### config.mk
export PLATFORM = asap7
export DESIGN_NAME = pipe_stage
export DESIGN_NICKNAME = d
export VERILOG_FILES = /design/src/rtl/pipe_stage.sv
export SDC_FILE = /design/constraint.sdc
export NUM_CORES = 1
export LEC_CHECK = 0
export ABC_AREA = 1
export BUFFER_PORTS_ARGS = -buffer_cell BUFx2_ASAP7_75t_R
export CAP_MARGIN = 20
export CELL_PAD_IN_SITES_DETAIL_PLACEMENT = 1
export CELL_PAD_IN_SITES_GLOBAL_PLACEMENT = 1
export CORE_ASPECT_RATIO = 0.7
export CORE_MARGIN = 2.5
export CORE_UTILIZATION = 40
export CORNER = BC
export DETAILED_ROUTE_END_ITERATION = 8
export PLACE_DENSITY_LB_ADDON = 0.1
export SYNTH_ARGS = -nofsm -noshare
export SYNTH_HDL_FRONTEND = slang
export SYNTH_SLANG_ARGS = --single-unit
### constraint.sdc
# times in ps, capacitances in fF
create_clock -name clk -period 192 [get_ports clk]
set_clock_uncertainty 20 [all_clocks]
set_input_delay 9.6 -clock clk [delete_from_list [all_inputs] [get_ports clk]]
set_output_delay 9.6 -clock clk [all_outputs]
set_load 3 [all_outputs]
### src/rtl/pipe_stage.sv
// Pipeline register stage with optional two-entry skid buffer, flush and stall.
// Entries leave in acceptance order; flush and reset drop held entries without release.
`ifndef PC_WIDTH
`define PC_WIDTH 32
`endif

module pipe_stage #(
  parameter int DATA_W = 96,
  parameter int PC_W   = `PC_WIDTH,
  parameter bit SKID   = 1'b1
) (
  input  logic              clk,
  input  logic              rst,
  input  logic              flush,
  input  logic              stall,
  input  logic              in_valid,
  output logic              in_ready,
  input  logic [PC_W-1:0]   in_pc,
  input  logic [DATA_W-1:0] in_data,
  input  logic              in_rd_we,
  output logic              out_valid,
  input  logic              out_ready,
  output logic [PC_W-1:0]   out_pc,
  output logic [DATA_W-1:0] out_data,
  output logic              out_rd_we,
  output logic [1:0]        occupancy
);

  logic              main_valid;
  logic [PC_W-1:0]   main_pc;
  logic [DATA_W-1:0] main_data;
  logic              main_rd_we;

  logic              skid_valid;
  logic [PC_W-1:0]   skid_pc;
  logic [DATA_W-1:0] skid_data;
  logic              skid_rd_we;

  logic in_fire;
  logic out_fire;

  // With the skid buffer, in_ready comes straight from a flop so the upstream
  // timing path never sees out_ready or stall.
  always_comb begin
    in_ready = 1'b0;
    if (SKID) begin
      in_ready = ~skid_valid;
    end else begin
      in_ready = ~main_valid | (out_ready & ~stall);
    end
  end

  assign in_fire  = in_valid & in_ready;
  assign out_fire = main_valid & out_ready & ~stall;

  always_ff @(posedge clk) begin
    if (!rst) begin
      main_valid <= 1'b0;
      main_pc    <= '0;
      main_data  <= '0;
      main_rd_we <= 1'b0;
      skid_valid <= 1'b0;
      skid_pc    <= '0;
      skid_data  <= '0;
      skid_rd_we <= 1'b0;
    end else if (flush) begin
      main_valid <= 1'b0;
      skid_valid <= 1'b0;
    end else if (!main_valid || out_fire) begin
      // Main is free this cycle: refill from skid first to keep ordering.
      if (SKID && skid_valid) begin
        main_pc    <= skid_pc;
        main_data  <= skid_data;
        main_rd_we <= skid_rd_we;
        skid_valid <= 1'b0;
      end else if (in_fire) begin
        main_valid <= 1'b1;
        main_pc    <= in_pc;
        main_data  <= in_data;
        main_rd_we <= in_rd_we;
      end else begin
        main_valid <= 1'b0;
      end
    end else if (SKID && in_fire) begin
      skid_valid <= 1'b1;
      skid_pc    <= in_pc;
      skid_data  <= in_data;
      skid_rd_we <= in_rd_we;
    end
  end

  assign out_valid = main_valid;
  assign out_pc    = main_pc;
  assign out_data  = main_data;
  assign out_rd_we = main_rd_we & main_valid;
  assign occupancy = {1'b0, main_valid} + {1'b0, skid_valid};

endmodule

==> impl_metrics.yaml, run 1 <==
setup_path:
  timing.rr.start: "out_valid"
  rr_worst_depth: 7
  worstPathCellList: "BUFx3 > AOI21x1 > BUFx3 > BUFx12f > BUFx6f > NAND3x1 > AOI21x1"
  worstPathMaxFanout: 23
  critPathMaxStageDelay_ps: 40
  critPathArrivalTime_ps: 258
  cp_top_family: "buffers and inverters"
  regToRegEndpoint: "skid_pc[24]"
  r2r_setup_slack_ps: -31
  required_ps: 227
  slowest_stage: "DFFHQNx1"
  cp.buffers_inverters: 4
  crit_path_end_kind: "flip-flop"
  cp-start-kind: "flip-flop"
  path_class: "flip-flop to flip-flop"
cells_and_area:
  area_growth_syn_to_layout_pct: 54.5
  diodes: 0
  nets: 2918
  drive_above_1_share_pct: 48.7
floorplanning:
  start_util_pct: 41.0
  num_rows: 71
  core_um2: 536
  dieArea_um2: 812
  die_height_um: 24.6
  die_x_um: 33.0
  io_pins: 268
clock_network:
  clk_latency_ps: 68
  cts_sinks: 260
  cts_tree: "built"
  htree_levels: 1
  clk_pin_slew_worst_paths_ps: 18
  cts.path.max_buffers: 3
  cts-root-buf: "BUFx8"
  cts_inserted_buffers: 16
sta:
  tns_ps: -5549
  final-max-slew-violation-count: 0
  fmax_mhz: 4480
  max-slew-margin-rel_pct: 59.9
  setup_viol: 262
  period_minus_slack_ps: 223
  layout_setup_ws_ps: -31.2
  rsz0062_at_grt: "true"
  finalHoldViolations: 0
  min_period_over_period_pct: 116
  whs_ps: 2.83
  worstMarginPinSlew_ps: 128
yosys:
  synth_comb_area_leader: "compound AO/OA/AOI/OAI gates"
  synth-main-ff-cell: "DFFHQNx1"
  ys_seq_area_share_pct: 34.5
  synth.distinct_cells: 18
  ys_top_cells_by_count: "OAI21x1 (389), INVx1 (263), DFFHQNx1 (260), NAND2x1 (260), AOI21x1 (259)"
  ys_top_cells_by_area: "DFFHQNx1 (35%), OAI21x1 (21%), AOI21x1 (14%), NAND2x1 (10%), NAND3x1 (9.5%)"
  avgSynthCellArea_um2: 0.127
  synth_compound_gate_area_share_pct: 34.5
  synthSimpleGateAreaFrac_pct: 20.1
  yosysMostFrequentCell: "OAI21x1"
  ys_ff_latch: 260
  synth_top_area_cell: "DFFHQNx1"
  synthArstFlopShare_pct: 0
  synth_area_um2: 220
  synth_xor_area_share_pct: 0.0730
  synthAdderAreaFrac_pct: 0
  synth_top_area_share_pct: 34.5
  syn_nets: 1864
  synth_cells: 1729
  yosys_warnings: 1
min_path:
  hold-path-endpoint: "skid_data[74]"
  worstHoldPathType: "input port to flip-flop"
  hold_path_depth: 8
  min-delay-start: "in_data[74]"
detailed_routing:
  dr_total_vias: 20300
  routed_wirelength_mm: 7.92
  drc: 0
  drtAntennaViolNets: 0
  wl_per_cell_um: 2.67
  first_pass_iters: 4
  drt_iter0_drc: 210
  via_per_inst: 6.84
power:
  power_density_mw_per_mm2: 15400
  ir_worst_vdd_v: 0.00775
  p_total_w: 0.00524
  leakage_nw: 231
global_routing:
  grt.overflow.total: 0
  track_usage_pct: 9.77
  grt_pass1_wl_mm: 10.2
  grt_pass1_vias: 17800
  grt_max_degree: 40
place:
  gp_congestion: 0.537
  hpwl_mm: 4.45
  port_buffers: 267
  place_ws_ps: -9.39
status:
  violations: "setup timing"
  status: "complete, but fails checks"
job:
  cap_violations: 0
flip-flops by register name (all words and copies together) (netlist names):
register / cells
out_pc: 32
skid_pc: 32
skid_valid: 1
out_valid: 1
skid_rd_we: 1
main_rd_we: 1
skid_data: 96
out_data: 96
per-stage QoR:
step	area (um^2)	util [%]	std cells
finish	339	63.3	2968
global route	339	63.3	2968
CTS	300	56.0	2669
detailed placement	249	46.4	2147
global placement	249	46.4	2147
floorplan	221	-	1729
cells in the final DEF, fill, tap and decap left out, drive strengths merged:
master	n
XOR2	1
OAI21	389
OA21	1
INV	265
AOI21	259
NOR2	5
AO21	1
BUF	1217
NAND2	260
DFFHQN	260
NAND3	130
CKINVDC	1
AND3	1
worst min-delay path, stage by stage:
cell and delay (ps):
BUFx2 10, BUFx2 12, BUFx2 12, BUFx2 12
BUFx2 12, BUFx2 14, NAND3x1 13, AOI21x1 7
what timing repair did:
action,4_1_cts,5_1_grt
hold endpoints to repair,260,212
endpoints found under the setup margin,46,265
gates resized for setup,145,187
setup buffers,31,30
cloned,20,17
hold buffers,446,257
pin swaps,21,33
power by group:
group	total, W	internal (W)	switching (W)
sequential	0.00215	0.00212	0.0000241
clock	0.00163	0.000830	0.000797
combinational	0.00147	0.000670	0.000797
layer usage:
layer  part of all wire [%]  wire length [um]  vias up  GRT usage [%]
M6                        0                 0        0              0
M1                        -                 -     7595              -
M5                      4.6               365        8           2.56
M2                       37              2890    11500           22.5
M4                      8.1               642      261           2.60
M3                       51              4020      971           19.8
M7                        0                 0        -              0
worst max path at each step:
| stage | from | to | slack (ps) | depth (start not counted) |
|---|---|---|---|---|
| finish | out_valid | skid_pc[24] | -31 | 7 |
| global route | skid_valid | skid_pc[3] | -33 | 10 |
| CTS | skid_valid | occupancy[0] | -27 | 4 |
| detailed placement | skid_valid | out_pc[26] | -9 | 6 |
| global placement | skid_valid | out_pc[25] | -8 | 6 |
| floorplan | skid_valid | skid_data[16] | -5 | 7 |
cells by family (layout without fill, tap and decap cells):
kind of cell	Yosys count	after routing
flip-flops	260	260
buffers and inverters	422	1483
AO/OA/AOI/OAI	650	650
AND/OR/NAND/NOR	396	396
XOR/XNOR	1	1
area by class of cell:
class | count | area [um^2]
fillers | 4094 | 197
flip-flops and latches | 260 | 75.8
inverters | 264 | 11.6
clock buffers | 23 | 5.70
multi-input cells | 1047 | 133
repair buffers | 1194 | 108
well taps | 178 | 5.19
clock inverters | 2 | 0.481
Power figures use the tool's default switching activity.
==> run 2, diff against run 1 <==
--- a/config.mk
+++ b/config.mk
@@ -11,7 +11,7 @@
 export CELL_PAD_IN_SITES_DETAIL_PLACEMENT = 1
 export CELL_PAD_IN_SITES_GLOBAL_PLACEMENT = 1
 export CORE_ASPECT_RATIO = 0.7
-export CORE_MARGIN = 2.5
+export CORE_MARGIN = 3
 export CORE_UTILIZATION = 40
 export CORNER = BC
 export DETAILED_ROUTE_END_ITERATION = 8
==> run 2 against run 1 <==
  * Total power increased by 0.63%
  * Die area increased by 7.2%
  * Combinational power decreased by 3%
  * Critical endpoint is now occupancy[0]
  * Sequential cell count unchanged
  * The run still ends with setup timing unresolved
  * Design area decreased by 1.7%
==> impl_metrics.yaml, run 2 (same netlist as run 1, synthesis figures left out) <==
floorplanning:
  die_x_um: 34.0
  core_um2: 536
  num_rows: 71
  io_pins: 268
  start_util_pct: 41.0
  dieArea_um2: 871
  die_height_um: 25.6
detailed_routing:
  routed_wirelength_mm: 7.58
  wl_m4_um: 614
  via_per_inst: 6.64
  drt_iter0_drc: 218
  first_pass_iters: 4
  dr_wl_m3_mm: 3.81
  drc: 0
  wl_per_cell_um: 2.55
  drtAntennaViolNets: 0
  wl_m2_mm: 2.77
  dr_total_vias: 19700
cells_and_area:
  multi_input_area_um2: 126
  diodes: 0
  regArea_um2: 75.8
  drive_above_1_share_pct: 47.7
  layout_common_cells: "BUFx2 (961), OAI21x1 (389), INVx1 (261)"
  area_growth_syn_to_layout_pct: 51.9
  final_area_um2: 334
  fin_cells: 2970
  final_common_cell: "BUFx2"
  fillers: 4091
  nets: 2918
sta:
  rsz0062_at_grt: "true"
  min_period_over_period_pct: 114
  worstMarginPinSlew_ps: 112
  final-max-slew-violation-count: 0
  fmax_mhz: 4560
  max-slew-margin-rel_pct: 65.1
  period_minus_slack_ps: 219
  finalHoldViolations: 0
  layout_setup_ws_ps: -27.1
  setup_viol: 254
clock_network:
  htree_levels: 1
  cts_inserted_buffers: 16
  cts_sinks: 260
  cts_tree: "built"
  cts.path.max_buffers: 3
  cts-root-buf: "BUFx8"
  clk_latency_ps: 68
  clk_pin_slew_worst_paths_ps: 15
place:
  placed_area_um2: 253
  port_buffers: 267
  hpwl_mm: 4.71
  gp_congestion: 0.542
  place_inst: 2193
  place_ws_ps: -3.60
global_routing:
  track_usage_pct: 9.10
  grt.overflow.total: 0
  grt_pass1_vias: 18000
  grt_pass1_wl_mm: 10.1
  grt_max_degree: 34
setup_path:
  crit_path_end_kind: "primary output"
  slowest_stage: "DFFHQNx3"
  cp_top_family: "flip-flops"
  worstPathCellList: "BUFx6f > BUFx12f > XOR2x2 > BUFx6f"
  crit_path_frequent_cell: "BUFx6f"
  worstPathMaxFanout: 3
  critPathMaxStageDelay_ps: 54
  critPathArrivalTime_ps: 190
  required_ps: 162
  cp-start-kind: "flip-flop"
  cp.buffers_inverters: 3
  path_class: "flip-flop to primary output"
power:
  ir_worst_vdd_v: 0.00738
  leakage_nw: 229
  power_density_mw_per_mm2: 15800
  p_total_w: 0.00528
min_path:
  worstHoldPathType: "input port to flip-flop"
status:
  violations: "setup timing"
  status: "complete, but fails checks"
job:
  cap_violations: 0
## run 2: through the flow
step	util [%]	hold slack [ps]	setup TNS, ps
after floorplan	-	-2.41	-812
after global placement	47.3	12.9	-15.2
after detailed placement	47.3	13.1	-75.1
after CTS	57.4	-37.3	-2719
after global routing	62.2	0.126	-4959
final	62.2	0.429	-3643
## run 2: where the power goes
part	switching (W)	leakage, nW	internal, W
sequential	0.0000242	42.8	0.00213
combinational	0.000762	180	0.000671
clock	0.000799	6.20	0.000895
total	0.00159	229	0.00369
## run 2: per-layer routing
layer	track usage, %	up-vias	part of all wire (%)
M7	0	-	0
M6	0	0	0
M5	3.22	2	5.0
M4	3.06	220	8.1
M3	18.0	884	50
M2	20.0	11000	37
M1	-	7660	-
## run 2: cell type report
cell class / instances / share of cell area (%)
tap: 178 / 1.56
sequential: 260 / 22.7
inverter: 264 / 3.48
multi-input combinational: 1047 / 37.9
clock inverter: 3 / 0.140
clock buffer: 24 / 1.84
timing repair buffer: 1194 / 32.4
## run 2: tightest hold or removal path, delay by kind of cell
family	cells	cell delay, ps
buf+inv	4	58
simple gates	3	30
## run 2: final timing paths
path	start	end	slack [ps]	depth (start not counted)
max reg2reg	skid_valid	out_data[39]	-25	8
min	in_valid	skid_valid	0.4	7
max	skid_valid	occupancy[0]	-27	4
min reg2reg	out_data[93]	out_data[93]	24	3
## run 2: what timing repair did
| item | 4_1_cts | 5_1_grt |
|---|---|---|
| setup buffers | 14 | 13 |
| pin swaps | 29 | 57 |
| setup endpoints to repair | 136 | 261 |
| gates cloned | 17 | 13 |
| resized for setup | 202 | 112 |
| hold buffers | 452 | 246 |
| hold endpoints to repair | 260 | 204 |
==> run 3, diff against run 2 <==
--- a/config.mk
+++ b/config.mk
@@ -12,9 +12,10 @@
 export CELL_PAD_IN_SITES_GLOBAL_PLACEMENT = 1
 export CORE_ASPECT_RATIO = 0.7
 export CORE_MARGIN = 3
-export CORE_UTILIZATION = 40
+export CORE_UTILIZATION = 25
 export CORNER = BC
 export DETAILED_ROUTE_END_ITERATION = 8
+export MAX_ROUTING_LAYER = M5
 export PLACE_DENSITY_LB_ADDON = 0.1
 export SYNTH_ARGS = -nofsm -noshare
 export SYNTH_HDL_FRONTEND = slang
==> run 3 against run 2 <==
  * The run still ends with setup timing unresolved
  * Combinational power barely moved
  * Total power fell by 0.48%
  * Via count fell by 4.5%
  * Register-to-register slack barely moved
  * Design area fell by 0.12%
  * Critical path type is now flip-flop to flip-flop
  * Clock power barely moved
  * Non-clock buffer count fell by 3
  * Largest cell class unchanged
  * Worst setup slack improved by 1.9 ps
  * First-iteration DRC count fell by 24%
==> impl_metrics.yaml, run 3 (same netlist as run 1, synthesis figures left out) <==
sta:
  period_minus_slack_ps: 217
  rsz0062_at_grt: "true"
  max-slew-margin-rel_pct: 70.2
  final-max-slew-violation-count: 0
  setup_viol: 262
  layout_setup_ws_ps: -25.2
  fmax_mhz: 4600
  finalHoldViolations: 0
  min_period_over_period_pct: 113
  whs_ps: 1.92
  worstMarginPinSlew_ps: 95.3
cells_and_area:
  final_area_um2: 333
  area_growth_syn_to_layout_pct: 51.7
  layout_common_cells: "BUFx2 (992), OAI21x1 (389), INVx1 (261)"
  drive_above_1_share_pct: 46.7
  diodes: 0
  final_common_cell: "BUFx2"
  nets: 2916
global_routing:
  track_usage_pct: 8.49
  grt.overflow.total: 0
  grt_pass1_wl_mm: 10.5
  grt_pass1_vias: 17300
  grt_max_degree: 42
power:
  ir_worst_vdd_v: 0.00886
  p_total_w: 0.00525
  power_density_mw_per_mm2: 15800
  leakage_nw: 227
setup_path:
  crit_path_end_kind: "flip-flop"
  cp.buffers_inverters: 5
  critPathArrivalTime_ps: 250
  worstPathMaxFanout: 8
  slowest_stage: "DFFHQNx3"
  crit_path_frequent_cell: "BUFx12f"
  path_class: "flip-flop to flip-flop"
  critPathMaxStageDelay_ps: 51
  cp_top_family: "buffers and inverters"
  cp-start-kind: "flip-flop"
  worstPathCellList: "BUFx6f > INVx3 > OAI21x1 > NOR2x2 > BUFx12f > BUFx12f > BUFx12f > NAND2x2 > AOI21x1"
  required_ps: 225
min_path:
  worstHoldPathType: "input port to flip-flop"
detailed_routing:
  dr_total_vias: 18800
  first_pass_iters: 4
  drtAntennaViolNets: 0
  drt_iter0_drc: 165
  drc: 0
  via_per_inst: 6.24
  wl_per_cell_um: 2.52
  routed_wirelength_mm: 7.60
status:
  violations: "setup timing"
  status: "complete, but fails checks"
place:
  hpwl_mm: 5.06
  placed_area_um2: 251
  gp_congestion: 0.563
  port_buffers: 267
clock_network:
  cts_inserted_buffers: 17
  cts_sinks: 260
  cts-root-buf: "BUFx8"
  htree_levels: 1
  cts.path.max_buffers: 3
  cts_tree: "built"
  clk_pin_slew_worst_paths_ps: 19
  clk_latency_ps: 69
floorplanning:
  die_height_um: 30.8
  num_rows: 90
  start_util_pct: 25.6
  dieArea_mm2: 0.00128
  core_um2: 859
  io_pins: 268
  die_x_um: 41.4
job:
  cap_violations: 0
==> run 3: changes by cell type in the layout (fill, tap and decap cells not counted), moves of 3 or more <==
| cell | delta |
|---|---|
| BUFx2 | +31 |
| BUFx24 | +3 |
| BUFx3 | -26 |
| BUFx4f | +3 |
| BUFx6f | -12 |
| NAND2x1 | +29 |
| NAND2x2 | -29 |
==> run 3: metal layers <==
layer	up-vias	global-route usage (%)	wire length, um
M7	-	-	0
M6	0	-	0
M5	0	1.72	343
M4	240	1.78	361
M3	518	13.7	3830
M2	10400	14.4	3060
M1	7657	-	-
==> run 3: where the power goes <==
group          switching, W  total (W)  internal [W]
sequential        0.0000225    0.00215       0.00213
clock              0.000822    0.00169      0.000866
combinational      0.000742    0.00141      0.000672
total               0.00159    0.00525       0.00366
==> run 3: final timing paths <==
check	start	endpoint	slack, ps	depth (start not counted)
max	skid_valid	out_data[78]	-25	9
min	stall	skid_data[11]	2	7
max reg2reg	skid_valid	out_data[78]	-25	9
min reg2reg	out_data[93]	out_data[93]	23	3
==> run 3: per-stage QoR <==
| step | util [%] | setup slack (ps) | TNS, ps | instances |
|---|---|---|---|---|
| final | 38.8 | -25.2 | -4602 | 3017 |
| after global routing | 38.8 | -32.0 | -6368 | 3017 |
| after CTS | 34.6 | -28.2 | -2802 | 2700 |
| after detailed placement | 29.2 | -12.3 | -502 | 2195 |
| after global placement | 29.2 | -11.2 | -406 | 2195 |
| after floorplan | - | -5.13 | -812 | 1729 |
==> run 3: what timing repair did <==
item                                    CTS  global route
endpoints found under the setup margin  133           263
cloned                                   11            21
gates resized for setup                  97           203
hold buffers                            453           271
setup buffers                            12            31
endpoints found under the hold margin   260           209
pin swaps                                 1            63
==> run 3: tightest hold or removal path: stages <==
cell and delay [ps]:
BUFx2 10, BUFx2 13, BUFx2 13, OAI21x1 12
BUFx6f 21, OAI21x1 15, AOI21x1 6
==> run 3: cell type report <==
class	count	area, um^2
Clock buffer	25	5.96
Timing Repair Buffer	1191	108
Tap cell	226	6.59
Sequential cell	260	75.8
Multi-Input combinational cell	1047	125
Fill cell	5320	526
Clock inverter	4	0.365
Inverter	264	11.6
